### src/rtl/solver_scheduler.sv
// Round-robin scheduler for the shared crypto datapath (enc / dec / pwd).
// It issues one engine op at a time through a start/done handshake with a timeout.
//
// state | meaning
// IDLE  | no op in flight; arbitrate pending requests
// ISSUE | eng_start high for this cycle; timer cleared
// WAIT  | waiting for eng_done, timer counting toward TIMEOUT
// DONE  | result_valid strobe; release grant next cycle
module solver_scheduler #(
  parameter int PT_W    = 60,
  parameter int CT_W    = 78,
  parameter int TIMEOUT = 255
) (
  input  logic            Clk,
  input  logic            Rst_n,
  input  logic            req_enc,
  input  logic [PT_W-1:0] enc_data,
  input  logic            req_dec,
  input  logic [CT_W-1:0] dec_data,
  input  logic            req_pwd,
  output logic [2:0]      grant,
  output logic [1:0]      eng_sel,
  output logic            eng_start,
  output logic [PT_W-1:0] eng_pt,
  output logic [CT_W-1:0] eng_ct,
  input  logic            eng_done,
  input  logic [CT_W-1:0] eng_res_ct,
  input  logic [PT_W-1:0] eng_res_pt,
  output logic [CT_W-1:0] result_ct,
  output logic [PT_W-1:0] result_pt,
  output logic            result_valid,
  output logic [1:0]      result_tag,
  output logic            result_err,
  output logic            busy
);

  typedef enum logic [1:0] {S_IDLE, S_ISSUE, S_WAIT, S_DONE} state_t;

  localparam logic [1:0] SEL_ENC  = 2'b00;
  localparam logic [1:0] SEL_DEC  = 2'b01;
  localparam logic [1:0] SEL_PWD  = 2'b10;
  localparam logic [1:0] SEL_IDLE = 2'b11;
  localparam logic [7:0] TIMEOUT_L = 8'(TIMEOUT);

  state_t     state;
  logic [1:0] rr_last;
  logic [7:0] timer;
  logic [7:0] timer_inc;
  logic [2:0] req_v;
  logic       pick_valid;
  logic [1:0] pick;

  assign req_v     = {req_pwd, req_dec, req_enc};
  assign timer_inc = timer + 8'd1;

  // Search starts at the requester after the last one served.
  always_comb begin
    pick_valid = |req_v;
    pick       = SEL_ENC;
    case (rr_last)
      SEL_ENC: begin
        if (req_v[1])      pick = SEL_DEC;
        else if (req_v[2]) pick = SEL_PWD;
        else               pick = SEL_ENC;
      end
      SEL_DEC: begin
        if (req_v[2])      pick = SEL_PWD;
        else if (req_v[0]) pick = SEL_ENC;
        else               pick = SEL_DEC;
      end
      default: begin
        if (req_v[0])      pick = SEL_ENC;
        else if (req_v[1]) pick = SEL_DEC;
        else               pick = SEL_PWD;
      end
    endcase
  end

  always_ff @(posedge Clk or negedge Rst_n) begin
    if (!Rst_n) begin
      state        <= S_IDLE;
      rr_last      <= SEL_PWD;
      timer        <= 8'd0;
      grant        <= 3'b000;
      eng_sel      <= SEL_IDLE;
      eng_start    <= 1'b0;
      eng_pt       <= '0;
      eng_ct       <= '0;
      result_ct    <= '0;
      result_pt    <= '0;
      result_valid <= 1'b0;
      result_tag   <= 2'b00;
      result_err   <= 1'b0;
      busy         <= 1'b0;
    end else begin
      case (state)
        S_IDLE: begin
          if (pick_valid) begin
            grant     <= 3'b001 << pick;
            eng_sel   <= pick;
            rr_last   <= pick;
            eng_start <= 1'b1;
            busy      <= 1'b1;
            if (pick == SEL_ENC) eng_pt <= enc_data;
            if (pick == SEL_DEC) eng_ct <= dec_data;
            state     <= S_ISSUE;
          end
        end
        S_ISSUE: begin
          eng_start <= 1'b0;
          timer     <= 8'd0;
          state     <= S_WAIT;
        end
        S_WAIT: begin
          timer <= timer_inc;
          // A done arriving on the terminal cycle still counts as success.
          if (eng_done) begin
            if (eng_sel == SEL_ENC) result_ct <= eng_res_ct;
            else                    result_pt <= eng_res_pt;
            result_err   <= 1'b0;
            result_valid <= 1'b1;
            result_tag   <= eng_sel;
            state        <= S_DONE;
          end else if (timer_inc == TIMEOUT_L) begin
            result_err   <= 1'b1;
            result_valid <= 1'b1;
            result_tag   <= eng_sel;
            state        <= S_DONE;
          end
        end
        default: begin
          grant        <= 3'b000;
          eng_sel      <= SEL_IDLE;
          result_valid <= 1'b0;
          result_err   <= 1'b0;
          busy         <= 1'b0;
          state        <= S_IDLE;
        end
      endcase
    end
  end

endmodule

### config.mk
export PLATFORM = ihp-sg13g2
export DESIGN_NAME = solver_scheduler
export DESIGN_NICKNAME = d
export VERILOG_FILES = /design/src/rtl/solver_scheduler.sv
export SDC_FILE = /design/constraint.sdc
export NUM_CORES = 1
export LEC_CHECK = 0
export BUFFER_PORTS_ARGS = -buffer_cell sg13g2_buf_2
export CAP_MARGIN = 20
export CORE_MARGIN = 25
export CORE_UTILIZATION = 45
export CTS_BUF_LIST = sg13g2_buf_8 sg13g2_buf_16
export DETAILED_ROUTE_END_ITERATION = 7
export HOLD_SLACK_MARGIN = 0.1
export PLACE_DENSITY = 0.83
export SYNTH_ARGS = -nofsm -noshare
export SYNTH_HDL_FRONTEND = slang
export SYNTH_SLANG_ARGS = --single-unit
### constraint.sdc
create_clock -name Clk -period 2.3 [get_ports Clk]
set_input_delay 0.575 -clock Clk [delete_from_list [all_inputs] [get_ports Clk]]
set_output_delay 0.575 -clock Clk [all_outputs]
set_load 0.1 [all_outputs]
### ihp-sg13g2_excerpts/config.mk
# Some lines of ihp-sg13g2/config.mk
# The design's config.mk overrides what is set with ?=.
export DONT_USE_CELLS += \
sg13g2_lgcp_1 \
sg13g2_sighold \
sg13g2_slgcp_1 \
sg13g2_dfrbp_2
export MIN_ROUTING_LAYER    ?= Metal2
export MAX_ROUTING_LAYER    ?= Metal5
### ihp-sg13g2_excerpts/tech.lef
# Some lines of ihp-sg13g2/lef/sg13g2_tech.lef
LAYER Metal1
  TYPE ROUTING ;
  DIRECTION HORIZONTAL ;
  PITCH 0.42 ;
  WIDTH 0.16 ;
END Metal1
LAYER Metal2
  TYPE ROUTING ;
  DIRECTION VERTICAL ;
  PITCH 0.48 ;
  WIDTH 0.20 ;
END Metal2
LAYER Metal3
  TYPE ROUTING ;
  DIRECTION HORIZONTAL ;
  PITCH 0.42 ;
  WIDTH 0.20 ;
END Metal3
LAYER Metal4
  TYPE ROUTING ;
  DIRECTION VERTICAL ;
  PITCH 0.48 ;
  WIDTH 0.20 ;
END Metal4
LAYER Metal5
  TYPE ROUTING ;
  DIRECTION HORIZONTAL ;
  PITCH 0.42 ;
  WIDTH 0.20 ;
END Metal5
# Some lines of ihp-sg13g2/lef/sg13g2_stdcell.lef
SITE CoreSite
  CLASS CORE ;
  SIZE 0.48 BY 3.78 ;
END CoreSite
### ihp-sg13g2_excerpts/setRC.tcl
# Some lines of ihp-sg13g2/setRC.tcl
# Resistance in kohm and capacitance in pF, per um of wire. Final timing uses extracted values instead.
set_layer_rc -layer Metal2 -resistance 2.53519E-03 -capacitance 1.69121E-04
set_layer_rc -layer Metal3 -resistance 1.54329E-03 -capacitance 1.82832E-04
set_layer_rc -layer Metal4 -resistance 6.31424E-04 -capacitance 1.66454E-04
set_layer_rc -layer Metal5 -resistance 6.84051E-04 -capacitance 8.57431E-05
set_wire_rc -signal -resistance 2.07259E-03 -capacitance 1.73072E-04
set_wire_rc -clock -resistance 2.48603E-03 -capacitance 1.44812E-04
### ihp-sg13g2_excerpts/cells.lib
/* Excerpt of the cell library that the flow read, with its values unchanged. Cells: for some kinds
   of gate, the type with the most instances after synthesis of run 1. It also covers part of the
   worst setup path after synthesis of run 1. Some of that path's arcs have their delay table, with
   only the index points near the path's slews and loads. Where several tables fit an arc's edges,
   the slowest sets its delay; tables that set no delay on this path are left out. Further tables
   are examples, with their first few index points only. Other cells, attributes and tables are
   omitted. */
/* ihp-sg13g2/lib/sg13g2_stdcell_typ_1p20V_25C.lib */
library (sg13g2_stdcell_typ_1p20V_25C) {
  delay_model : table_lookup;
  capacitive_load_unit (1,pf);
  leakage_power_unit : "1pW";
  time_unit : "1ns";
  voltage_unit : "1V";
  nom_temperature : 25;
  nom_voltage : 1.2;
  operating_conditions (sg13g2_stdcell_typ_1p20V_25C) {
    process : 1;
    temperature : 25;
    voltage : 1.2;
  }
  lu_table_template (TIMING_DELAY_7x7ds1) {
    variable_1 : input_net_transition;
    variable_2 : total_output_net_capacitance;
  }
  power_lut_template (passive_POWER_7x1ds1) {
    variable_1 : input_transition_time;
  }
  cell (sg13g2_a21oi_2) {
    area : 14.5152;
    pin (Y) {
      direction : "output";
      function : "!((A1*A2)+B1)";
      timing () {
        related_pin : "B1";
        timing_sense : negative_unate;
        timing_type : combinational;
        when : "(A1 * !A2)";
        cell_fall (TIMING_DELAY_7x7ds1) {
          index_1 ("0.0186, 0.0966");
          index_2 ("0.001, 0.0468");
          values ( \
            "0.0200406, 0.0739098", \
            "0.0394624, 0.119988" \
          );
        }
      }
    }
    pin (A1) {
      direction : "input";
      capacitance : 0.00581304;
      rise_capacitance : 0.00575811;
      fall_capacitance : 0.00586796;
    }
    pin (A2) {
      direction : "input";
      capacitance : 0.00608028;
      rise_capacitance : 0.00617136;
      fall_capacitance : 0.0059892;
    }
    pin (B1) {
      direction : "input";
      capacitance : 0.00564011;
      rise_capacitance : 0.00578165;
      fall_capacitance : 0.00549856;
    }
  }
  cell (sg13g2_buf_8) {
    area : 23.5872;
    pin (X) {
      direction : "output";
      function : "A";
      timing () {
        related_pin : "A";
        timing_sense : positive_unate;
        timing_type : combinational;
        cell_fall (TIMING_DELAY_7x7ds1) {
          index_1 ("0.0186, 0.0966, 0.174");
          index_2 ("0.001, 0.1872, 0.312");
          values ( \
            "0.0630408, 0.128584, 0.164302", \
            "0.100198, 0.166951, 0.202729", \
            "0.124937, 0.193854, 0.229647" \
          );
        }
      }
    }
    pin (A) {
      direction : "input";
      capacitance : 0.00856578;
      rise_capacitance : 0.00870885;
      fall_capacitance : 0.00842272;
    }
  }
  cell (sg13g2_dfrbpq_1) {
    area : 48.9888;
    cell_leakage_power : 510.516;
    pin (Q) {
      direction : "output";
      function : "IQ";
    }
    pin (CLK) {
      direction : "input";
      capacitance : 0.00276968;
      rise_capacitance : 0.00296935;
      fall_capacitance : 0.00253673;
      internal_power () {
        rise_power (passive_POWER_7x1ds1) {
          index_1 ("0.0186, 0.0966, 0.174");
          values ( \
            "0.0110468, 0.0106605, 0.0106869" \
          );
        }
      }
    }
    pin (D) {
      direction : "input";
      capacitance : 0.00141962;
      rise_capacitance : 0.00140953;
      fall_capacitance : 0.00142972;
    }
    pin (RESET_B) {
      direction : "input";
      capacitance : 0.00508666;
      rise_capacitance : 0.00509659;
      fall_capacitance : 0.00507838;
    }
    ff (IQ,IQN) {
      clear : "RESET_B'";
      clocked_on : "CLK";
      next_state : "D";
    }
  }
  cell (sg13g2_mux2_1) {
    area : 18.144;
    cell_leakage_power : 246.339;
    pin (X) {
      direction : "output";
      function : "(!S*A0)+(S*A1)";
    }
    pin (A0) {
      direction : "input";
      capacitance : 0.00278055;
      rise_capacitance : 0.00282301;
      fall_capacitance : 0.00273808;
    }
    pin (A1) {
      direction : "input";
      capacitance : 0.00288461;
      rise_capacitance : 0.0029269;
      fall_capacitance : 0.00284232;
    }
    pin (S) {
      direction : "input";
      capacitance : 0.00505031;
      rise_capacitance : 0.00509659;
      fall_capacitance : 0.00500403;
    }
  }
  cell (sg13g2_nand2_1) {
    area : 7.2576;
    cell_leakage_power : 81.2456;
    pin (Y) {
      direction : "output";
      function : "!(A*B)";
    }
    pin (A) {
      direction : "input";
      capacitance : 0.00288593;
      rise_capacitance : 0.00292764;
      fall_capacitance : 0.00284422;
    }
    pin (B) {
      direction : "input";
      capacitance : 0.00297812;
      rise_capacitance : 0.00309603;
      fall_capacitance : 0.0028602;
    }
  }
  cell (sg13g2_nor3_2) {
    area : 16.3296;
    pin (Y) {
      direction : "output";
      function : "!(A+B+C)";
      timing () {
        related_pin : "A";
        timing_sense : negative_unate;
        timing_type : combinational;
        cell_rise (TIMING_DELAY_7x7ds1) {
          index_1 ("0.0186, 0.0966");
          index_2 ("0.001, 0.0468");
          values ( \
            "0.0698204, 0.274513", \
            "0.0948904, 0.301871" \
          );
        }
      }
    }
    pin (A) {
      direction : "input";
      capacitance : 0.00575969;
      rise_capacitance : 0.00569391;
      fall_capacitance : 0.00582547;
    }
    pin (B) {
      direction : "input";
      capacitance : 0.0057518;
      rise_capacitance : 0.00575015;
      fall_capacitance : 0.00575344;
    }
    pin (C) {
      direction : "input";
      capacitance : 0.00557185;
      rise_capacitance : 0.00574315;
      fall_capacitance : 0.00540054;
    }
  }
  cell (sg13g2_o21ai_1) {
    area : 9.072;
    cell_leakage_power : 126.64;
    pin (Y) {
      direction : "output";
      function : "!((A1+A2)*B1)";
    }
    pin (A1) {
      direction : "input";
      capacitance : 0.00337155;
      rise_capacitance : 0.00346418;
      fall_capacitance : 0.00327892;
    }
    pin (A2) {
      direction : "input";
      capacitance : 0.0033406;
      rise_capacitance : 0.00352754;
      fall_capacitance : 0.00315366;
    }
    pin (B1) {
      direction : "input";
      capacitance : 0.00320963;
      rise_capacitance : 0.00329962;
      fall_capacitance : 0.00311964;
    }
  }
  cell (sg13g2_or3_1) {
    area : 12.7008;
    pin (X) {
      direction : "output";
      function : "(A+B+C)";
      timing () {
        related_pin : "C";
        timing_sense : positive_unate;
        timing_type : combinational;
        cell_rise (TIMING_DELAY_7x7ds1) {
          index_1 ("0.0966, 0.174, 0.3294");
          index_2 ("0.001, 0.0234");
          values ( \
            "0.0926472, 0.159668", \
            "0.11542, 0.183625", \
            "0.147481, 0.219189" \
          );
        }
      }
    }
    pin (A) {
      direction : "input";
      capacitance : 0.00259423;
      rise_capacitance : 0.00260481;
      fall_capacitance : 0.00258366;
    }
    pin (B) {
      direction : "input";
      capacitance : 0.00252763;
      rise_capacitance : 0.00256438;
      fall_capacitance : 0.00249088;
    }
    pin (C) {
      direction : "input";
      capacitance : 0.00240308;
      rise_capacitance : 0.00249939;
      fall_capacitance : 0.00230678;
    }
  }
}
=== Yosys cells after proc, flatten, opt, wreduce, memory -nomap -nowiden ===
Index checks and enable logic that the tools add are counted.

* Output and inout port bits: 287
* Logic and storage cells: 72
* Bits of input ports: 282
* Register bits after elaboration: 299

* Shift-type cells: 1
* Muxes and demuxes: 26
* Add/subtract/negate cells: 1
* Reductions and logical operators: 20
* Equal/unequal tests: 7
* Bitwise gates (word level): 3

{| class="wikitable"
|+ Operators with widths
! operator !! number
|-
| two-way mux 2 bit || 11
|-
| one-hot mux 8 bit (2 select lines) || 1
|-
| AND reduction 2 bit || 6
|-
| AND reduction 3 bit || 4
|-
| adder 8 x 1 -> 8 bit (second input constant) || 1
|-
| equality test 8 bit (second input constant) || 1
|-
| zero test 2 bit || 4
|-
| one-hot mux 1 bit (2 select lines) || 4
|-
| one-hot mux 2 bit (2 select lines) || 2
|-
| equality test 2 x 1 -> 1 bit (second input constant) || 3
|-
| one-hot mux 2 bit (3 select lines) || 1
|-
| one-hot mux 3 bit (2 select lines) || 1
|-
| nonzero test 2 bit || 3
|-
| two-way mux 1 bit || 5
|-
| OR reduction 2 bit || 2
|-
| two-way mux 3 bit || 1
|-
| != test 3 bit (second input constant) || 1
|-
| NOT 1 bit || 3
|-
| OR reduction 3 bit || 1
|-
| left shift 1 x 2 -> 3 bit (first input constant) || 1
|-
| equality test 2 bit (second input constant) || 1
|-
| != test 2 bit (second input constant) || 1
|}

=== Logic depth before layout (Yosys ltp) ===
Gate-level depths: netlist of run 1.

* Depth in word-level cells: 6
* Mapped depth: 8
* Depth with buffers taken out: 4

=== Least setup slack after synthesis of run 1 ===
No wires, ideal clock.

* Path kind: input -> register
* From: input req_enc
* To: register eng_ct[68]
* Arrival: 1.346 ns
* Slack: 0.834 ns
* Stages: 8
* Setup time: 0.120 ns
* Buffers on the path: 4
* Required time: 2.180 ns
* Cell sequence: nor3_2 or3_1 buf_8 a21oi_2 buf_8 buf_16 buf_16 mux2_1

* Word-level cells in the longest chain between the ends: 5
* Elaborated cells on any way between the ends: 7
* Those cells by class: eq/ne (1); mux (4); reduce/logical (2)

{| class="wikitable"
|+ RTL lines
! item !! line !! text
|-
| start, declared || 16 || <nowiki>input logic req_enc,</nowiki>
|-
| two-way mux 1 bit || 68 || <nowiki>else if (req_v[0]) pick = SEL_ENC;</nowiki>
|-
| two-way mux 2 bit || 67 || <nowiki>if (req_v[2]) pick = SEL_PWD;</nowiki>
|-
| one-hot mux 2 bit (2 select lines) || 60 || <nowiki>case (rr_last)</nowiki>
|-
| equality test 2 x 1 -> 1 bit || 105 || <nowiki>if (pick == SEL_DEC) eng_ct <= dec_data;</nowiki>
|-
| AND reduction 3 bit (no line) (*) || - ||
|-
| end signal, assigned || 105 ||
|-
| end, declared || 25 || <nowiki>output logic [CT_W-1:0] eng_ct,</nowiki>
|}

Mark *: on every way between the ends. The rest lies on a longest branch, timed or not.
A chain may end at the register's enable or synchronous reset.

=== Worst setup path after layout of run 1 ===
* From: input req_enc
* To: register eng_ct[31]

The elaborated chain is that of the path after synthesis.

=== Cells and area after synthesis of run 1, for the excerpt's cell types ===
{| class="wikitable"
|+ Instances and area
! cell type !! number !! area (µm²)
|-
| dfrbpq_1 || 299 || 14647.7
|-
| mux2_1 || 279 || 5062.2
|-
| o21ai_1 || 19 || 172.4
|-
| nand2_1 || 14 || 101.6
|-
| buf_8 || 10 || 235.9
|-
| nor3_2 || 2 || 32.7
|-
| a21oi_2 || 1 || 14.5
|-
| or3_1 || 1 || 12.7
|-
| other types (18) || 96 || 1054.1
|-
| total || 721 || 21333.6
|}

=== Cell delays on the worst setup path before layout of run 1 ===
No wires, ideal clock.

* Path kind: input -> register
* Input arrival: 0.5750 ns

{| class="wikitable"
|+ Arcs
! cell type !! pins !! edge in and out !! input slew (ns) !! fanout !! load (pF) !! arc delay (ns) !! output arrival (ns)
|-
| nor3_2 || A -> Y || fall -> rise || 0.0000 || 6 || 0.0206 || 0.1514 || 0.7264
|-
| or3_1 || C -> X || rise -> rise || 0.1621 || 1 || 0.0087 || 0.1353 || 0.8617
|-
| buf_8 || A -> X || rise -> rise || 0.0499 || 6 || 0.0214 || 0.0791 || 0.9408
|-
| a21oi_2 || B1 -> Y || rise -> fall || 0.0256 || 1 || 0.0084 || 0.0309 || 0.9717
|-
| buf_8 || A -> X || fall -> fall || 0.0656 || 7 || 0.0380 || 0.0986 || 1.0703
|-
| buf_16 || A -> X || fall -> fall || 0.0312 || 10 || 0.0618 || 0.0799 || 1.1502
|-
| buf_16 || A -> X || fall -> fall || 0.0278 || 10 || 0.0476 || 0.0758 || 1.2260
|-
| mux2_1 || S -> X || fall -> rise || 0.0251 || 1 || 0.0014 || 0.1196 || 1.3457
|}

* Arrival: 1.3457 ns
* Required time: 2.1797 ns
* Slack: 0.8341 ns

==> results of run 1 <==
## registers in the layout (all words and copies together), names as in the netlist, 2 cells and up
register and count:
rr_last 2, eng_pt 60, grant 3, eng_sel 2, result_ct 78, timer 8, result_tag 2, result_pt 60
state 2, eng_ct 78
## logic make-up (layout without fill, tap and decap cells)
family / count (synthesis) / after routing
compound gates: 40 / 40
xor+xnor: 1 / 1
buf+inv: 47 / 742
flops: 299 / 299
mux: 279 / 279
simple gates: 55 / 55
## cell type report
type | instances | area (um2) | area share, %
clock buffer | 50 | 2070 | 7.18
inverter | 8 | 43.5 | 0.151
multi-input combinational | 375 | 5970 | 20.7
sequential | 299 | 14600 | 50.7
timing repair buffer | 684 | 6130 | 21.2
## routing by layer
metal | track usage (%) | up-vias | routed length [um]
Metal5 | 0 | - | 0
Metal4 | 0.0119 | 0 | 521
Metal3 | 16.8 | 85 | 26400
Metal2 | 24.3 | 3908 | 30400
Metal1 | - | 4204 | -
## critical path, cell delays in order
cell and delay (ns):
buf_2 0.07, nor3_2 0.07, or3_1 0.22, a21oi_2 0.30, buf_8 0.18, buf_1 0.17
mux2_1 0.20
## per-stage QoR
step	hold slack [ns]	util, %	instances	power (mW)
final	0.293	61.8	1416	29.4
after global routing	0.320	61.8	1416	30.2
after CTS	0.291	61.8	1416	29.5
after detailed placement	0.283	57.3	1366	25.1
after global placement	0.289	57.3	1366	24.9
after floorplan	0.277	-	721	22.0
## cell usage after synthesis
cell type,instances
dfrbpq_1,299
mux2_1,279
o21ai_1,19
nand2_1,14
buf_4,13
buf_8,10
a21oi_1,9
buf_2,9
nor3_1,9
a21o_1,8
inv_1,8
nor2_1,8
nand3_1,6
nor2b_1,6
buf_1,4
a22oi_1,3
buf_16,3
and2_1,2
and4_1,2
nand4_1,2
nor3_2,2
or2_1,2
a21oi_2,1
nand2b_1,1
or3_1,1
xor2_1,1
## worst max path at each step
stage,cells past startpoint,start,slack [ns],endpoint
floorplan,8,req_enc,0.83,eng_ct[68]
global placement,7,req_enc,0.42,eng_ct[33]
detailed placement,7,req_enc,0.37,eng_ct[31]
CTS,7,req_enc,0.72,eng_ct[31]
global route,6,state[1],0.64,eng_ct[31]
finish,7,req_enc,0.70,eng_ct[31]
## power groups by stage
stage	Combinational, mW	Clock [mW]	Sequential (mW)
2_1_floorplan	2.51	0	19.5
3_3_place_gp	13.5	0	11.4
3_5_place_dp	13.6	0	11.5
4_1_cts	13.6	4.36	11.4
5_1_grt	14.0	4.54	11.6
6_report	13.6	4.33	11.4
==> impl_metrics.yaml, run 1 <==
logic_synthesis:
  synth_top_area_share_pct: 68.7
  synth-simple-area-share_pct: 2.30
  synth-seq-cells: 299
  synth_comb_area_leader: "multiplexers"
  netlist_instances: 721
  ys_types: 26
  yosysTopAreaCell: "dfrbpq_1"
  synth-compound-area-share_pct: 1.89
  syn_avg_cell_area_um2: 29.6
  syn_nets: 1003
  synthMuxAreaShare_pct: 23.7
  yosys.area_share.xor_xnor_pct: 0.0680
  synthTopCellsByArea: "dfrbpq_1 (69%), mux2_1 (24%), buf_8 (1.1%), buf_4 (0.88%), o21ai_1 (0.81%)"
  synth_seq_area_share_pct: 68.7
  yosysWarnings: 1
  syn_area_um2: 21300
drt:
  vias_per_cell: 5.79
  drc: 0
  wl_per_cell_um: 40.5
  vias: 8197
  firstDrtPassIters: 4
  detail-route-antenna-nets: 0
  drt_iter0_markers: 415
  wl_um: 57300
die:
  io_pins: 569
  rows: 57
  fp.dieH_um: 268
  die_x_um: 268
  core_um2: 46700
  die_area_um2: 71700
  taps: 0
  start_util_pct: 45.6
worst_setup_path:
  r2r_start: "state[1]"
  startpoint_type: "primary input"
  reg2reg_depth: 6
  timing.rr.end: "eng_ct[31]"
  path_class: "in2reg"
  cp.arrival_ns: 1.79
  end_kind: "flip-flop"
  r2r_slack_ns: 0.75
  cp_data_required_time_ns: 2.49
  critPathMaxFanout: 8
hold_path:
  hold_path.class: "reg2reg"
  worstHoldEndpoint: "result_err"
  min-delay-start: "result_err"
  hold_path_depth: 2
power_and_ir_drop:
  ir_worst_vdd_v: 0.0109
  share_seq_of_total_power_pct: 38.9
  sw_frac_of_total_pct: 43.4
  p_int_mw: 16.6
  static-leakage-power_nw: 1380
  p_clk_share_pct: 14.7
  p_comb_share_pct: 46.3
  p_switching_mw: 12.7
  p_per_area_nw_per_um2: 1020
finish:
  layout.nets: 1697
  stdcell_area_um2: 28900
  final_common_cell: "buf_2"
  nFillCells: 2134
  diodes: 0
  final_cell_mix: "buf_2 (581), dfrbpq_1 (299), mux2_1 (279), buf_1 (96), buf_16 (41)"
  drive_gt1_share_pct: 45.3
  area_growth_pct: 35.3
global_routing:
  grt_max_degree: 9
  grt_pass1_wl_um: 79900
  antenna_found_initial: 0
  grt.overflow.total: 0
  grtUsageTotal_pct: 10.1
  grt_pass1_vias: 9062
clock_network:
  cts-root-buf: "buf_8"
  cts.sinks: 299
  htreeDepth: 3
  cts_resized: 0
  cts_buffers: 47
  cts_tree: "done"
  hold_buffers: 0
  postCtsSetupRepairBufs: 0
  cts_buffer_depth: 3
  insertion_delay_ns: 0.30
  path_clk_slew_ns: 0.03
placement:
  gp_congestion: 0.643
  placed_cell_area_um2: 26800
  place_ws_ns: 0.372
  post-dp-hpwl_um: 48200
  io_buffer_count: 568
sta:
  timing.final.ws_setup_ns: 0.697
  min_period_over_period_pct: 69.7
  fmax_mhz: 624
  tightestPinTransition_ns: 0.332
  rsz0062_at_grt: "false"
  slew_violations: 0
  skew_ns: 0.00777
  fin_setup_tns_ns: 0
  fanout_violations: 0
  hold_viol: 0
  setup-violations-final: 0
  slew_headroom_pct: 86.8
  min_period_ns: 1.60
run:
  cap_violations: 0
outcome:
  status: "finished clean"
Power figures use the tool's default switching activity.
==> run 2: changes to the inputs <==
--- a/config.mk
+++ b/config.mk
@@ -5,6 +5,7 @@
 export SDC_FILE = /design/constraint.sdc
 export NUM_CORES = 1
 export LEC_CHECK = 0
+export ABC_AREA = 1
 export BUFFER_PORTS_ARGS = -buffer_cell sg13g2_buf_2
 export CAP_MARGIN = 20
 export CORE_MARGIN = 25
==> constraint.sdc (replaced) <==
create_clock -name Clk -period 1.7 [get_ports Clk]
set_input_delay 0.425 -clock Clk [delete_from_list [all_inputs] [get_ports Clk]]
set_output_delay 0.425 -clock Clk [all_outputs]
set_load 0.1 [all_outputs]
==> run 2 against run 1 <==
Combinational power grew 35%. Synthesized cell count shrank 1.1%. Area after synthesis shrank 0.26%. Core utilization is essentially flat. Critical endpoint is now eng_ct[71]. Largest power group unchanged.
==> impl_metrics.yaml, run 2 <==
clock_network:
  htreeDepth: 3
  postCtsSetupRepairBufs: 0
  cts-root-buf: "buf_8"
  cts_resized: 0
  hold_buffers: 0
  insertion_delay_ns: 0.30
  path_clk_slew_ns: 0.03
  cts_tree: "done"
  cts_buffers: 47
  cts_buffer_depth: 3
  cts.sinks: 299
sta:
  setup-violations-final: 0
  slew_headroom_pct: 89.8
  fin_setup_tns_ns: 0
  tightestPinTransition_ns: 0.256
  hold_viol: 0
  min_period_ns: 1.58
  fmax_mhz: 632
  fanout_violations: 0
  whs_ns: 0.297
  rsz0062_at_grt: "false"
  skew_ns: 0.00784
  min_period_over_period_pct: 93.0
  slew_violations: 0
  timing.final.ws_setup_ns: 0.118
worst_setup_path:
  path_buf_inv: 7
  critPathMaxFanout: 8
  cp_top_family: "buffers and inverters"
  cp_data_required_time_ns: 1.87
  crit_chain: "buf_2 -> inv_2 -> nand3_1 -> nand2_2 -> inv_2 -> nand2_1 -> buf_4 -> buf_4 -> buf_1 -> buf_1 -> mux2_1"
  timing.rr.end: "eng_ct[71]"
  end_kind: "flip-flop"
  cp.arrival_ns: 1.76
  crit_slowest_cell: "buf_1"
  endpoint: "eng_ct[71]"
  cp-startpoint: "req_dec"
  slowest_delay_ns: 0.27
  crit_cells: 11
  startpoint_type: "primary input"
  r2r_slack_ns: 0.14
  r2r_start: "rr_last[0]"
  reg2reg_depth: 11
  path_class: "in2reg"
placement:
  place_ws_ns: -0.158
  post-dp-hpwl_um: 48100
  io_buffer_count: 568
  gp_congestion: 0.627
drt:
  wl_um: 58300
  drt_iter0_markers: 447
  vias_per_cell: 5.86
  firstDrtPassIters: 4
  wl_per_cell_um: 41.0
  drc: 0
  vias: 8325
  detail-route-antenna-nets: 0
logic_synthesis:
  ys_types: 24
  synth_comb_area_leader: "multiplexers"
  synth_flop_cell: "dfrbpq_1"
  synthTopCellsByArea: "dfrbpq_1 (69%), mux2_1 (24%), buf_8 (2.9%), nand2_1 (0.72%), nand3_1 (0.60%)"
  synthTopCellsByCount: "dfrbpq_1 (299), mux2_1 (276), buf_8 (26)"
  yosysMostFrequentCell: "dfrbpq_1"
  synth_top_area_share_pct: 68.8
  yosysWarnings: 1
  synthMuxAreaShare_pct: 23.5
  synth-simple-area-share_pct: 2.75
  synth-seq-cells: 299
  synth_seq_area_share_pct: 68.8
  netlist_instances: 713
  yosysTopAreaCell: "dfrbpq_1"
  syn_area_um2: 21300
  synth-compound-area-share_pct: 0.980
  syn_nets: 995
  yosys.area_share.xor_xnor_pct: 0
  syn_avg_cell_area_um2: 29.8
global_routing:
  grt_pass1_vias: 8991
  grt_max_degree: 9
  grtUsageTotal_pct: 10.3
  antenna_found_initial: 0
  grt_pass1_wl_um: 81200
  grt.overflow.total: 0
finish:
  reg.largest.list: "eng_ct (78), result_ct (78)"
  fin_util_pct: 61.7
  final_cell_mix: "buf_2 (586), dfrbpq_1 (299), mux2_1 (276), buf_1 (95), buf_16 (41)"
  diodes: 0
  area_growth_pct: 35.6
  final_common_cell: "buf_2"
  drive_gt1_share_pct: 47.1
  nFillCells: 2107
  layout.nets: 1702
die:
  die_x_um: 267
  core_um2: 46700
  fp.dieH_um: 267
  io_pins: 569
  die_area_um2: 71500
  rows: 57
  start_util_pct: 45.5
  taps: 0
hold_path:
  min-delay-start: "result_tag[1]"
  hold_path.class: "reg2reg"
  hold_path_depth: 2
run:
  cap_violations: 0
outcome:
  status: "finished clean"
power_and_ir_drop:
  ir_worst_vdd_v: 0.0163
  static-leakage-power_nw: 1390
  p_per_area_nw_per_um2: 1380
  power_mw: 39.7
## run 2: how the worst min path moves through the flow
stage / endpoint / slack, ns
finish: result_tag[1] / 0.30
global placement: result_err / 0.28
global route: eng_pt[43] / 0.27
detailed placement: result_tag[1] / 0.29
floorplan: timer[7] / 0.27
CTS: result_pt[11] / 0.28
## run 2: tightest hold or removal path: stages (launching register included)
cell	delay, ns
dfrbpq_1	0.17
nand3_1	0.04
nand2_1	0.05
## run 2: cell type report
class | count | area (um2) | area share [%]
timing repair buffer | 691 | 6220 | 21.6
sequential | 299 | 14600 | 50.7
inverter | 19 | 122 | 0.421
multi-input combinational | 362 | 5800 | 20.1
clock buffer | 50 | 2070 | 7.18
## run 2: logic make-up (layout without fill, tap and decap cells)
| kind of cell | after synthesis | in the layout |
|---|---|---|
| DFF | 299 | 299 |
| muxes | 276 | 276 |
| AOI/OAI and AO/OA | 21 | 21 |
| buffers and inverters | 52 | 760 |
| and+or+nand+nor | 65 | 65 |
## run 2: metrics by stage
step | instances | area (um2)
6_report | 1421 | 28900
5_1_grt | 1421 | 28900
4_1_cts | 1421 | 28900
3_5_place_dp | 1371 | 26800
3_3_place_gp | 1368 | 26800
2_1_floorplan | 713 | 21300
## run 2: metal layers
layer | vias up | part of all wire, % | wire, um | GRT usage (%)
Metal2 | 4059 | 56 | 32800 | 26.7
Metal3 | 106 | 42 | 24800 | 15.5
Metal1 | 4160 | - | - | -
Metal5 | - | 0 | 0 | 0
Metal4 | 0 | 1.2 | 707 | 0.119
## run 2: power by group
part           switching (mW)  total, mW  internal, mW
Combinational            14.1       18.3          4.25
Sequential               1.23       15.5          14.3
Clock                    2.03       5.91          3.88
Total                    17.3       39.7          22.4
